File: src/rtl/ntt_stage_sequencer.sv
// Address/control sequencer for an in-place radix-2 NTT: walks LOGN stages of N/2
// butterflies, pipelines read addresses to the write port, and pauses between stages.
module ntt_stage_sequencer #(
  parameter int W    = 32,
  parameter int N    = 8,
  parameter int LOGN = $clog2(N)
) (
  input  logic            clk,
  input  logic            reset,
  input  logic            start,
  input  logic            mode_in,
  output logic            busy,
  output logic            done,
  output logic            iNTT_mode,
  output logic            rd_en,
  output logic [LOGN-1:0] rd_addr_a,
  output logic [LOGN-1:0] rd_addr_b,
  output logic [LOGN-2:0] tw_addr,
  input  logic [W-1:0]    rd_data_a,
  input  logic [W-1:0]    rd_data_b,
  output logic [W-1:0]    bf_A_in,
  output logic [W-1:0]    bf_B_in,
  input  logic [W-1:0]    bf_A_out,
  input  logic [W-1:0]    bf_B_out,
  output logic            wr_en,
  output logic [LOGN-1:0] wr_addr_a,
  output logic [LOGN-1:0] wr_addr_b,
  output logic [W-1:0]    wr_data_a,
  output logic [W-1:0]    wr_data_b
);

  localparam int SW = $clog2(LOGN + 1);
  localparam int JW = LOGN - 1;

  typedef enum logic [1:0] {IDLE, RUN, DRAIN, DONE} state_t;

  state_t          state_q, state_d;
  logic [SW-1:0]   s_q, s_d;
  logic [JW-1:0]   j_q, j_d;
  logic            drain_q, drain_d;
  logic            mode_q, mode_d;
  logic            busy_q, busy_d;
  logic            done_q, done_d;
  logic            rd_en_q, rd_en_d;
  logic            vld_p1_q, vld_p1_d, vld_p2_q, vld_p2_d;
  logic [LOGN-1:0] addr_a_p1_q, addr_a_p1_d, addr_b_p1_q, addr_b_p1_d;
  logic [LOGN-1:0] addr_a_p2_q, addr_a_p2_d, addr_b_p2_q, addr_b_p2_d;

  logic [LOGN-1:0] j_ext, m_w, k_w, g_w, addr_a_w;

  // Butterfly j of stage s pairs a and a+m inside group g; twiddle index k scaled to N/2 entries.
  always_comb begin
    j_ext     = {1'b0, j_q};
    m_w       = LOGN'(1) << s_q;
    k_w       = j_ext & (m_w - LOGN'(1));
    g_w       = j_ext >> s_q;
    addr_a_w  = (g_w << (s_q + SW'(1))) | k_w;
    rd_addr_a = addr_a_w;
    rd_addr_b = addr_a_w + m_w;
    tw_addr   = JW'(k_w) << (SW'(LOGN - 1) - s_q);
  end

  always_comb begin
    state_d = state_q;
    s_d     = s_q;
    j_d     = j_q;
    drain_d = drain_q;
    mode_d  = mode_q;
    case (state_q)
      IDLE: begin
        if (start) begin
          state_d = RUN;
          s_d     = '0;
          j_d     = '0;
          mode_d  = mode_in;
        end
      end
      RUN: begin
        if (j_q == JW'(N / 2 - 1)) begin
          j_d     = '0;
          s_d     = s_q + SW'(1);
          drain_d = 1'b0;
          state_d = DRAIN;
        end else begin
          j_d = j_q + JW'(1);
        end
      end
      DRAIN: begin
        drain_d = 1'b1;
        if (drain_q) begin
          drain_d = 1'b0;
          state_d = (s_q == SW'(LOGN)) ? DONE : RUN;
        end
      end
      DONE:    state_d = IDLE;
      default: state_d = IDLE;
    endcase
    busy_d      = (state_d != IDLE);
    done_d      = (state_d == DONE);
    rd_en_d     = (state_d == RUN);
    vld_p1_d    = rd_en_q;
    vld_p2_d    = vld_p1_q;
    addr_a_p1_d = addr_a_w;
    addr_b_p1_d = addr_a_w + m_w;
    addr_a_p2_d = addr_a_p1_q;
    addr_b_p2_d = addr_b_p1_q;
  end

  always_ff @(posedge clk) begin
    if (reset) begin
      state_q  <= IDLE;
      s_q      <= '0;
      j_q      <= '0;
      drain_q  <= 1'b0;
      mode_q   <= 1'b0;
      busy_q   <= 1'b0;
      done_q   <= 1'b0;
      rd_en_q  <= 1'b0;
      vld_p1_q <= 1'b0;
      vld_p2_q <= 1'b0;
    end else begin
      state_q  <= state_d;
      s_q      <= s_d;
      j_q      <= j_d;
      drain_q  <= drain_d;
      mode_q   <= mode_d;
      busy_q   <= busy_d;
      done_q   <= done_d;
      rd_en_q  <= rd_en_d;
      vld_p1_q <= vld_p1_d;
      vld_p2_q <= vld_p2_d;
    end
  end

  // p1: read data returns / operands to butterfly; p2: butterfly result written back
  always_ff @(posedge clk) begin
    addr_a_p1_q <= addr_a_p1_d;
    addr_b_p1_q <= addr_b_p1_d;
    addr_a_p2_q <= addr_a_p2_d;
    addr_b_p2_q <= addr_b_p2_d;
  end

  assign busy      = busy_q;
  assign done      = done_q;
  assign iNTT_mode = mode_q;
  assign rd_en     = rd_en_q;
  assign bf_A_in   = rd_data_a;
  assign bf_B_in   = rd_data_b;
  assign wr_en     = vld_p2_q;
  assign wr_addr_a = addr_a_p2_q;
  assign wr_addr_b = addr_b_p2_q;
  assign wr_data_a = bf_A_out;
  assign wr_data_b = bf_B_out;

endmodule

File: config.mk
export PLATFORM = ihp-sg13g2
export DESIGN_NAME = ntt_stage_sequencer
export DESIGN_NICKNAME = d
export VERILOG_FILES = /design/src/rtl/ntt_stage_sequencer.sv
export SDC_FILE = /design/constraint.sdc
export NUM_CORES = 1
export LEC_CHECK = 0
export BUFFER_PORTS_ARGS = -buffer_cell sg13g2_buf_2
export CORE_ASPECT_RATIO = 1.1
export CORE_UTILIZATION = 31
export DETAILED_ROUTE_END_ITERATION = 10
export PLACE_DENSITY = 0.81
export SLEW_MARGIN = 0
export SYNTH_ARGS = -nofsm -noshare
export SYNTH_HDL_FRONTEND = slang
export SYNTH_SLANG_ARGS = --single-unit
File: constraint.sdc
create_clock -name clk -period 0.99 [get_ports clk]
set_input_delay 0 -clock clk [delete_from_list [all_inputs] [get_ports clk]]
set_output_delay 0 -clock clk [all_outputs]
set_load 0.05 [all_outputs]
Word level (Yosys, flattened, before mapping):

Cells that the tools add are included.

* shift-type cells: 4
* add/subtract/negate cells: 5
* reduce and logical (&&, ||, !) cells: 8
* mux-type cells: 13
* bitwise gates (word level): 2
* equal/unequal tests: 9

Operators with widths (count)
* two-way mux 2 bit: 7
* == test 2 bit (second input constant): 5
* case mux 2 bit (2 select lines): 2
* case mux 2 bit (4 select lines): 1
* AND reduction 2 bit: 3
* nonzero test 2 bit: 3
* adder 2 x 1 -> 2 bit (second input constant): 2
* == test 2 x 1 -> 1 bit (second input constant): 2
* inequality test 2 bit (second input constant): 2
* adder 3 bit: 1
* bitwise AND 2 x 3 -> 3 bit: 1
* bitwise OR 3 bit: 1
* AND reduction 3 bit: 1
* left shift 1 x 2 -> 3 bit (first input constant): 1
* left shift 3 x 2 -> 3 bit: 1
* >> shifter 2 x 2 -> 3 bit: 1
* subtractor 3 x 1 -> 3 bit (second input constant): 1
* logical NOT 2 bit: 1
* two-way mux 1 bit: 2
* case mux 1 bit (2 select lines): 1
* left shift 2 x 2 -> 2 bit: 1
* subtractor 2 bit (first input constant): 1

* output and inout port bits: 147
* register bits after elaboration: 25
* logic and storage cells: 55
* input bits: 132

Depth between registers and ports, before layout:

Gate-level depths: netlist of the first run.

* depth in word-level cells: 5
* depth in mapped cells: 5
* depth with buffers taken out: 4

Least setup slack after synthesis of the first run:

No wires, ideal clock.

* kind: register to register
* start point: register j_q[0]
* end point: register addr_b_p1_q[1]
* path buffers: 1
* data required time: 0.810 ns
* stages on the path, launching flop included: 5
* data arrival time: 1.053 ns
* path slack: -0.244 ns
* path through: dfrbpq_1 > buf_8 > nand2b_1 > o21ai_1 > or2_1

* cells in the longest elaborated chain, start to end: 4
* elaborated cells on any way between the ends: 5

Ends and longest elaborated chain
* start: declaration: RTL line 39 `logic [JW-1:0] j_q, j_d;`
* start signal: assignment: RTL line 124 `j_q <= j_d;`
* >> shifter 2 x 2 -> 3 bit: RTL line 56 `g_w = j_ext >> s_q;`
* left shift 3 x 2 -> 3 bit: RTL line 57 `addr_a_w = (g_w << (s_q + SW'(1))) | k_w;`
* bitwise OR 3 bit: RTL line 57
* net rd_addr_a[1]: RTL line 16 `output logic [LOGN-1:0] rd_addr_a,`
* adder 3 bit
* net rd_addr_b[1]: RTL line 17 `output logic [LOGN-1:0] rd_addr_b,`
* end signal: assignment: RTL line 138 `addr_b_p1_q <= addr_b_p1_d;`
* end: declaration: RTL line 46 `logic [LOGN-1:0] addr_a_p1_q, addr_a_p1_d, addr_b_p1_q, addr_b_p1_d;`

The timed path passes the listed nets, and every way through them passes these cells.
A chain may end at the register's enable or synchronous reset.

Worst setup path after layout of the first run:

* start point: register s_q[1]
* end point: output port rd_addr_b[1]

* cells in the longest elaborated chain, start to end: 5
* elaborated cells on any way between the ends: 8

Ends and longest elaborated chain
* start: declaration: RTL line 38 `logic [SW-1:0] s_q, s_d;`
* start signal: assignment: RTL line 112 `s_q <= '0;`
* start signal: assignment: RTL line 123 `s_q <= s_d;`
* left shift 1 x 2 -> 3 bit: RTL line 54 `m_w = LOGN'(1) << s_q;`
* subtractor 3 x 1 -> 3 bit: RTL line 55 `k_w = j_ext & (m_w - LOGN'(1));`
* bitwise AND 2 x 3 -> 3 bit: RTL line 55
* bitwise OR 3 bit: RTL line 57
* adder 3 bit *: RTL line 59 `rd_addr_b = addr_a_w + m_w;`
* end: declaration: RTL line 17

Every way passes the cells marked *; elsewhere a longest branch is shown, timed or not.

==> flow_summary.yaml, run 1 <==
drt:
  routed_via_density: 6.03
  post_drt_wl_per_cell_um: 35.6
  first_pass_iters: 4
  totalWireLength_um: 5380
  vias: 911
  drtIter0Drc: 68
  wl_metal4_um: 163
  wl_metal3_um: 2840
  drc_errors: 0
  ant_nets: 0
  wl_metal2_um: 2370
power_and_ir_drop:
  internal_power_w: 0.00166
  p_leak_nw: 420
  clkPwrFrac_pct: 20.3
  switching_share_pct: 16.9
  switchingPower_w: 0.000339
  vdd_drop_max_mv: 2.69
  p_seq_share_pct: 71.3
  powerDensity_nw_per_um2: 846
  power.share.combinational_pct: 8.4
synth:
  ys_seq_area_share_pct: 43.2
  synthTopCellsByArea: "dfrbpq_1 43%, buf_1 33%, nor2_1 2.6%"
  synth_cell_types: 25
  synth_top_area_cell: "dfrbpq_1"
  netlist_instances: 222
  synth_area_per_cell_um2: 12.8
  ys_ff_latch: 25
  syn_area_um2: 2840
  synthDominantCellAreaShare_pct: 43.2
  yosysWarnings: 1
min_path:
  holdPathStages: 0
  hold_path.class: "input pin to output port"
  hp-start: "rd_data_a[4]"
  hold-path-endpoint: "bf_A_in[4]"
global_route:
  grt_usage_pct: 4.17
  grt_max_degree: 9
  antenna_found_initial: 0
  first_global_vias: 906
  grt_pass1_wl_um: 7240
  grt_remaining_overflow: 0
sta:
  drv_fanout: 0
  fmax_ghz: 1.10
  period_share_pct: 91.9
  rsz0062_at_grt: "false"
  report.final.slew_viol_count: 0
  setup_viol: 0
  finClkSkew_ps: 5.15
  finalWorstPathRequiredPeriod_ps: 909
  tightest_slew_ps: 203
  hold_viol: 0
  slew_headroom_pct: 91.9
  fin_setup_tns_ps: 0
cells_and_area:
  finalInstanceArea_um2: 2370
  drive_gt1_share_pct: 24.5
  fillers: 601
  areaGrowthSynthToFinish_pct: -16.5
  nNetsFinal: 282
  diodes: 0
worst_setup_path:
  crit_required_ps: 990
  arrival_ps: 910
  crit_fanout: 8
  cp-start-kind: "register"
  r2r_cells: 5
  ff2ff_setup_slack_ps: 110
  rr_endpoint: "s_q[1]"
  end_kind: "output port"
  r2r-start: "state_q[0]"
  critical_path_class: "register to output port"
  critPathLaunch: "s_q[1]"
floorplan:
  row_count: 26
  io_pins: 279
  die_x_um: 126
  die-height_um: 135
  dieArea_um2: 17100
  start_util_pct: 31.8
  taps: 0
  core_area_um2: 8920
placement:
  dpl-instance-area_um2: 2230
  io_buffers: 22
  hpwlAfterDp_um: 4560
  gp_congestion: 0.509
clock_network:
  cts_htree_levels: 2
  clk_pin_slew_worst_paths_ps: 50
  cts_buffer_depth: 2
  cts-root-buf: "buf_4"
  clk_latency_ps: 200
  cts_buffers: 5
  cts_tree: "done"
  cts.sinks: 25
run:
  maxCapViolCount: 0
run_status:
  run_status: "finished, final reports clean"
## worst max-delay path, cell delays in order (launching register included)
cell,delay (ps)
dfrbpq_2,220
nand2b_1,100
o21ai_1,140
or2_2,130
buf_4,120
## layout by cell type (no fill, tap or decap), types with 2 or more instances in the layout
| master | Yosys | final |
|---|---|---|
| a21oi_1 | 7 | 7 |
| a22oi_1 | 4 | 4 |
| buf_1 | 129 | 5 |
| buf_2 | 2 | 22 |
| buf_4 | 0 | 6 |
| dfrbpq_1 | 25 | 23 |
| dfrbpq_2 | 0 | 2 |
| dlygate4sd3_1 | 0 | 2 |
| inv_1 | 2 | 5 |
| nand2_1 | 5 | 5 |
| nand2b_1 | 6 | 6 |
| nand3_1 | 3 | 3 |
| nor2_1 | 10 | 10 |
| nor2_2 | 2 | 2 |
| nor2b_1 | 8 | 7 |
| nor2b_2 | 1 | 2 |
| o21ai_1 | 5 | 5 |
| or2_1 | 3 | 2 |
| tiehi | 1 | 25 |
## power by group through the flow
stage	Clock (W)	Sequential [W]	Combinational, W
floorplan	0	0.00147	0.000653
global placement	0	0.00144	0.000159
detailed placement	0	0.00144	0.000161
CTS	0.000423	0.00143	0.000166
global route	0.000456	0.00143	0.000182
finish	0.000407	0.00143	0.000168
## timing repair
| action | 4_1_cts | 5_1_grt |
|---|---|---|
| endpoints found under the setup margin | 0 | 3 |
| hold endpoints to repair | 5 | 0 |
| setup buffers | 0 | 0 |
| gates resized for setup | 0 | 5 |
| hold buffers | 2 | 0 |
## kinds of logic (layout without fill, tap and decap cells)
kind of cell / count (synthesis) / in the layout / share of synthesized area, %
flops: 25 / 25 / 43.2
other cells: 1 / 25 / 0.256
compound gates: 18 / 18 / 6.39
simple gates: 42 / 42 / 13.1
mux: 1 / 1 / 0.640
buf+inv: 135 / 40 / 36.5
## through the flow
stage          setup slack [ps]  total power, W  hold slack (ps)  util [%]  cells
6_report                   80.6         0.00200           0.0409      26.6    151
5_1_grt                    9.41         0.00207            0.319      26.6    151
4_1_cts                    3.04         0.00202            0.199      26.4    151
3_5_place_dp                126         0.00161            0.199      25.0    141
3_3_place_gp                163         0.00160            0.199      25.0    141
2_1_floorplan              -197         0.00213              109         -    246
## worst max-delay path by stage
stage                           endpoint  slack [ps]  depth (start not counted)
after detailed placement          s_q[1]         130                          5
after global routing        rd_addr_b[1]           9                          5
after global placement            s_q[1]         160                          5
after floorplan           addr_b_p1_q[1]        -200                          4
final                       rd_addr_b[1]          80                          4
after CTS                   rd_addr_b[1]           3                          5
## registers in the layout (all words and copies together), names as in the netlist, 2 cells and up
signal	count
addr_b_p1_q	3
j_q	2
s_q	2
state_q	2
wr_addr_a	3
addr_a_p1_q	3
wr_addr_b	3
## area by class of cell
cell class | instances | area, um2 | area share, %
Sequential cell | 25 | 1230 | 51.9
Multi-Input combinational cell | 61 | 575 | 24.3
Timing Repair Buffer | 30 | 283 | 12.0
Tie cell | 25 | 181 | 7.66
Clock buffer | 5 | 72.6 | 3.07
Clock inverter | 3 | 16.3 | 0.690
Inverter | 2 | 10.9 | 0.460
## per-layer routing
metal,GRT usage (%),part of all wire [%],vias to the layer above
Metal1,-,-,417
Metal2,8.23,44,443
Metal3,7.94,53,51
Metal4,0.570,3.0,0
Metal5,0,0,-
## cells in the mapped netlist (all sizes together)
master,number
buf,133
dfrbpq,25
nor2,12
nor2b,9
a21oi,8
nand2,6
nand2b,6
o21ai,5
a22oi,4
nand3,3
or2,3
inv,2
a221oi,1
and2,1
and3,1
mux2,1
nand3b,1
tiehi,1
(Power assumes the default switching activity.)
==> inputs of run 2 (changes only) <==
--- a/config.mk
+++ b/config.mk
@@ -6,10 +6,12 @@
 export NUM_CORES = 1
 export LEC_CHECK = 0
 export BUFFER_PORTS_ARGS = -buffer_cell sg13g2_buf_2
+export CAP_MARGIN = 20
 export CORE_ASPECT_RATIO = 1.1
-export CORE_UTILIZATION = 31
+export CORE_UTILIZATION = 32
+export CTS_BUF_LIST = sg13g2_buf_8
 export DETAILED_ROUTE_END_ITERATION = 10
-export PLACE_DENSITY = 0.81
+export PLACE_DENSITY = 0.83
 export SLEW_MARGIN = 0
 export SYNTH_ARGS = -nofsm -noshare
 export SYNTH_HDL_FRONTEND = slang
==> flow_summary.yaml, run 2 (same netlist as run 1, synthesis figures left out) <==
clock_network:
  cts-root-buf: "buf_8"
  cts.sinks: 25
  cts_htree_levels: 2
  cts_setup_buffers: 0
  holdBufCountCts: 0
  clk_pin_slew_worst_paths_ps: 30
  cts_tree: "done"
  clk_latency_ps: 140
  cts_buffers: 5
  cts_resized: 0
  cts_buffer_depth: 2
global_route:
  busiest_layer: "Metal2"
  grt_remaining_overflow: 0
  grt_max_degree: 9
  grt_use_metal3_pct: 7.82
  metal2_usage_pct: 10.3
  first_global_vias: 1004
  grt_usage_pct: 4.82
  antenna_found_initial: 0
  globalRoutemetal4Util_pct: 0.956
  grt_pass1_wl_um: 8160
worst_setup_path:
  crit_buf_inv: 3
  critical_path_class: "register to output port"
  end_kind: "output port"
  cp-start-kind: "register"
  arrival_ps: 910
  crit_required_ps: 990
  critPathTopFamily: "buffers and inverters"
  r2r-start: "j_q[1]"
  path_cells: "buf_1 -> nor2b_1 -> a22oi_1 -> inv_1 -> buf_2"
  cpPeakStageDelay_ps: 230
  critPathLaunch: "s_q[1]"
  slowest_stage: "dfrbpq_1"
  crit_fanout: 8
sta:
  rsz0062_at_grt: "false"
  period_share_pct: 91.8
  setup_viol: 0
  holdWs_ps: 0.0409
  hold_viol: 0
  report.final.slew_viol_count: 0
  finalWorstPathRequiredPeriod_ps: 908
  drv_fanout: 0
  finClkSkew_ps: 2.23
  slew_headroom_pct: 91.8
  fmax_ghz: 1.10
  tightest_slew_ps: 204
floorplan:
  taps: 0
  core_area_um2: 8440
  start_util_pct: 33.6
  die-height_um: 134
  row_count: 25
  dieArea_um2: 16700
  io_pins: 279
  die_x_um: 125
run:
  maxCapViolCount: 0
drt:
  drc_errors: 0
  routed_via_density: 6.25
  totalWireLength_um: 6130
  vias: 931
  first_pass_iters: 4
  ant_nets: 0
  drtIter0Drc: 45
  post_drt_wl_per_cell_um: 41.1
power_and_ir_drop:
  p_seq_share_pct: 64.4
  vdd_drop_max_mv: 4.64
  clkPwrFrac_pct: 28.4
  switchingPower_w: 0.000376
  total_power_w: 0.00222
  internal_power_w: 0.00185
  powerDensity_nw_per_um2: 940
  power.share.combinational_pct: 7.2
  p_leak_nw: 389
  switching_share_pct: 16.9
cells_and_area:
  drive_gt1_share_pct: 22.1
  diodes: 0
  fillers: 570
  areaGrowthSynthToFinish_pct: -16.6
  nNetsFinal: 280
  layout_common_cells: "25 x dfrbpq_1, 25 x tiehi, 22 x buf_2, 10 x nor2_1, 8 x nor2b_1"
  utilization_pct: 28.0
min_path:
  hp-start: "rd_data_a[14]"
  hold_path.class: "input pin to output port"
run_status:
  run_status: "finished, final reports clean"
placement:
  hpwlAfterDp_um: 5250
  io_buffers: 22
  gp_congestion: 0.497
run 2: changes by cell type in the layout (fill, tap and decap cells not counted), sizes merged:
cell / change
dlygate4sd3: -2
run 2: per-layer routing:
layer / routed length (um) / part of all wire [%]
Metal2: 2790 / 45
Metal3: 2890 / 47
Metal4: 241 / 3.9
Metal5: 204 / 3.3
run 2: path summary, 6_finish.rpt:
path / endpoint / slack [ps] / cells after the start
max: tw_addr[1] / 80 / 5
min: bf_A_in[14] / 0.04 / 0
max reg2reg: s_q[1] / 160 / 4
min reg2reg: wr_addr_a[1] / 190 / 0
run 2: power groups by stage:
stage,Combinational (W),Clock [W],Sequential (W)
2_1_floorplan,0.000653,0,0.00147
3_3_place_gp,0.000159,0,0.00144
3_5_place_dp,0.000160,0,0.00145
4_1_cts,0.000160,0.000656,0.00143
5_1_grt,0.000175,0.000687,0.00144
6_report,0.000160,0.000631,0.00143
run 2: stage by stage:
step | cells | cell area [um2] | setup TNS, ps | setup WS, ps
3_3_place_gp | 141 | 2230 | 0 | 211
6_report | 149 | 2370 | 0 | 81.6
2_1_floorplan | 246 | 3010 | -278 | -197
3_5_place_dp | 141 | 2230 | 0 | 178
5_1_grt | 149 | 2370 | 0 | 2.95
4_1_cts | 149 | 2370 | 0 | 77.6
run 2: area by class of cell:
| type | instances | area [um2] | area share [%] |
|---|---|---|---|
| multi-input cells | 61 | 572 | 24.2 |
| clock inverters | 3 | 16.3 | 0.690 |
| flip-flops and latches | 25 | 1220 | 51.8 |
| clock buffers | 5 | 118 | 4.98 |
| repair buffers | 28 | 243 | 10.3 |
| inverters | 2 | 10.9 | 0.460 |
| tie cells | 25 | 181 | 7.67 |
run 2: worst reg2reg max path: stages, from the launching register on:
cell and delay (ps):
dfrbpq_1 260, nand2_2 120, nor2_2 130, a22oi_1 80, o21ai_1 100
==> inputs of run 3 (changes only) <==
--- a/config.mk
+++ b/config.mk
@@ -7,7 +7,7 @@
 export LEC_CHECK = 0
 export BUFFER_PORTS_ARGS = -buffer_cell sg13g2_buf_2
 export CAP_MARGIN = 20
-export CORE_ASPECT_RATIO = 1.1
+export CORE_ASPECT_RATIO = 0.5
 export CORE_UTILIZATION = 32
 export CTS_BUF_LIST = sg13g2_buf_8
 export DETAILED_ROUTE_END_ITERATION = 10
==> flow_summary.yaml, run 3 (same netlist as run 1, synthesis figures left out) <==
run_status:
  run_status: "finished, final reports clean"
drt:
  drc_errors: 0
  vias: 968
  totalWireLength_um: 4850
  post_drt_wl_per_cell_um: 32.6
  wl_metal4_um: 421
  ant_nets: 0
  wl_metal3_um: 2120
  wl_metal2_um: 2260
  routed_via_density: 6.50
  first_pass_iters: 4
  drtIter0Drc: 72
placement:
  gp_congestion: 0.485
  post-place-cells: 141
  io_buffers: 22
  hpwlAfterDp_um: 3890
global_route:
  grt_usage_pct: 3.67
  antenna_found_initial: 0
  grt_remaining_overflow: 0
  grt_max_degree: 9
  grt_pass1_wl_um: 6640
  first_global_vias: 955
cells_and_area:
  layout_common_cells: "25 x dfrbpq_1, 25 x tiehi, 23 x buf_2, 10 x nor2_1, 8 x nor2b_1"
  drive_gt1_share_pct: 22.8
  diodes: 0
  fillers: 576
  nNetsFinal: 280
  layoutNonFillerInstCount: 149
  areaGrowthSynthToFinish_pct: -16.5
  utilization_pct: 27.8
sta:
  fmax_ghz: 1.11
  slew_headroom_pct: 92.2
  finalWorstPathRequiredPeriod_ps: 900
  hold_viol: 0
  rsz0062_at_grt: "false"
  report.final.slew_viol_count: 0
  tightest_slew_ps: 195
  drv_fanout: 0
  setup_viol: 0
  finClkSkew_ps: 0.538
  period_share_pct: 90.9
clock_network:
  holdBufCountCts: 0
  clk_latency_ps: 140
  cts_tree: "done"
  cts_htree_levels: 2
  cts_buffer_depth: 2
  cts_buffers: 5
  cts.sinks: 25
  cts-root-buf: "buf_8"
  clk_pin_slew_worst_paths_ps: 30
floorplan:
  dieArea_um2: 17100
  die_x_um: 168
  taps: 0
  io_pins: 279
  row_count: 17
  core_area_um2: 8510
  die-height_um: 102
  start_util_pct: 33.3
worst_setup_path:
  crit_required_ps: 990
  critical_path_class: "register to output port"
  end_kind: "output port"
  cp-start-kind: "register"
  arrival_ps: 900
  crit_fanout: 7
power_and_ir_drop:
  p_leak_nw: 393
  powerDensity_nw_per_um2: 933
  vdd_drop_max_mv: 3.57
min_path:
  hold_path.class: "input pin to output port"
run:
  maxCapViolCount: 0
[run 3: cell types whose count changed in the layout (fill, tap and decap cells not counted)]
cell / change
buf_2: +1
buf_1: -1
[run 3: critical path, cell delays in order, from the launching register on]
cell	delay, ps
dfrbpq_1	230
buf_2	120
nor2b_1	120
a22oi_1	80
inv_1	50
buf_2	150
[run 3: final cells by class]
cell class	count	area, um2	area share, %
multi-input cells	61	572	24.1
flip-flops and latches	25	1220	51.7
clock inverters	3	16.3	0.690
repair buffers	28	245	10.3
tie cells	25	181	7.66
clock buffers	5	118	4.98
inverters	2	10.9	0.460
[run 3: path summary, 6_finish.rpt]
path | from | depth (start not counted) | slack [ps] | to
min reg2reg | addr_b_p1_q[1] | 0 | 190 | wr_addr_b[1]
min | bf_A_out[28] | 0 | 0.04 | wr_data_a[28]
max | s_q[1] | 5 | 90 | tw_addr[1]
max reg2reg | state_q[0] | 4 | 100 | j_q[1]
[run 3: repair_timing]
item                       in CTS  in global routing
resized for setup               0                  1
setup buffers                   0                  0
setup endpoints to repair       0                  1
[run 3: metal layers]
metal	track usage [%]	part of all wire, %	vias to the layer above
Metal1	-	-	416
Metal2	7.59	47	480
Metal3	5.68	44	68
Metal4	1.68	8.7	4
Metal5	0.144	1.1	-
[run 3: stage by stage]
| step | hold slack, ps | area (um2) | worst slack [ps] | setup TNS (ps) | power (W) |
|---|---|---|---|---|---|
| 2_1_floorplan | 109 | 3010 | -197 | -278 | 0.00213 |
| 3_3_place_gp | 0.199 | 2230 | 198 | 0 | 0.00160 |
| 3_5_place_dp | 0.199 | 2230 | 116 | 0 | 0.00161 |
| 4_1_cts | 0.199 | 2370 | 50.5 | 0 | 0.00223 |
| 5_1_grt | 0.405 | 2370 | 7.86 | 0 | 0.00229 |
| 6_report | 0.0390 | 2370 | 90.2 | 0 | 0.00221 |
[run 3: power by group]
group / internal, W / switching (W) / total (W)
Clock: 0.000381 / 0.000230 / 0.000611
Combinational: 0.0000512 / 0.000113 / 0.000164
Sequential: 0.00141 / 0.0000179 / 0.00143
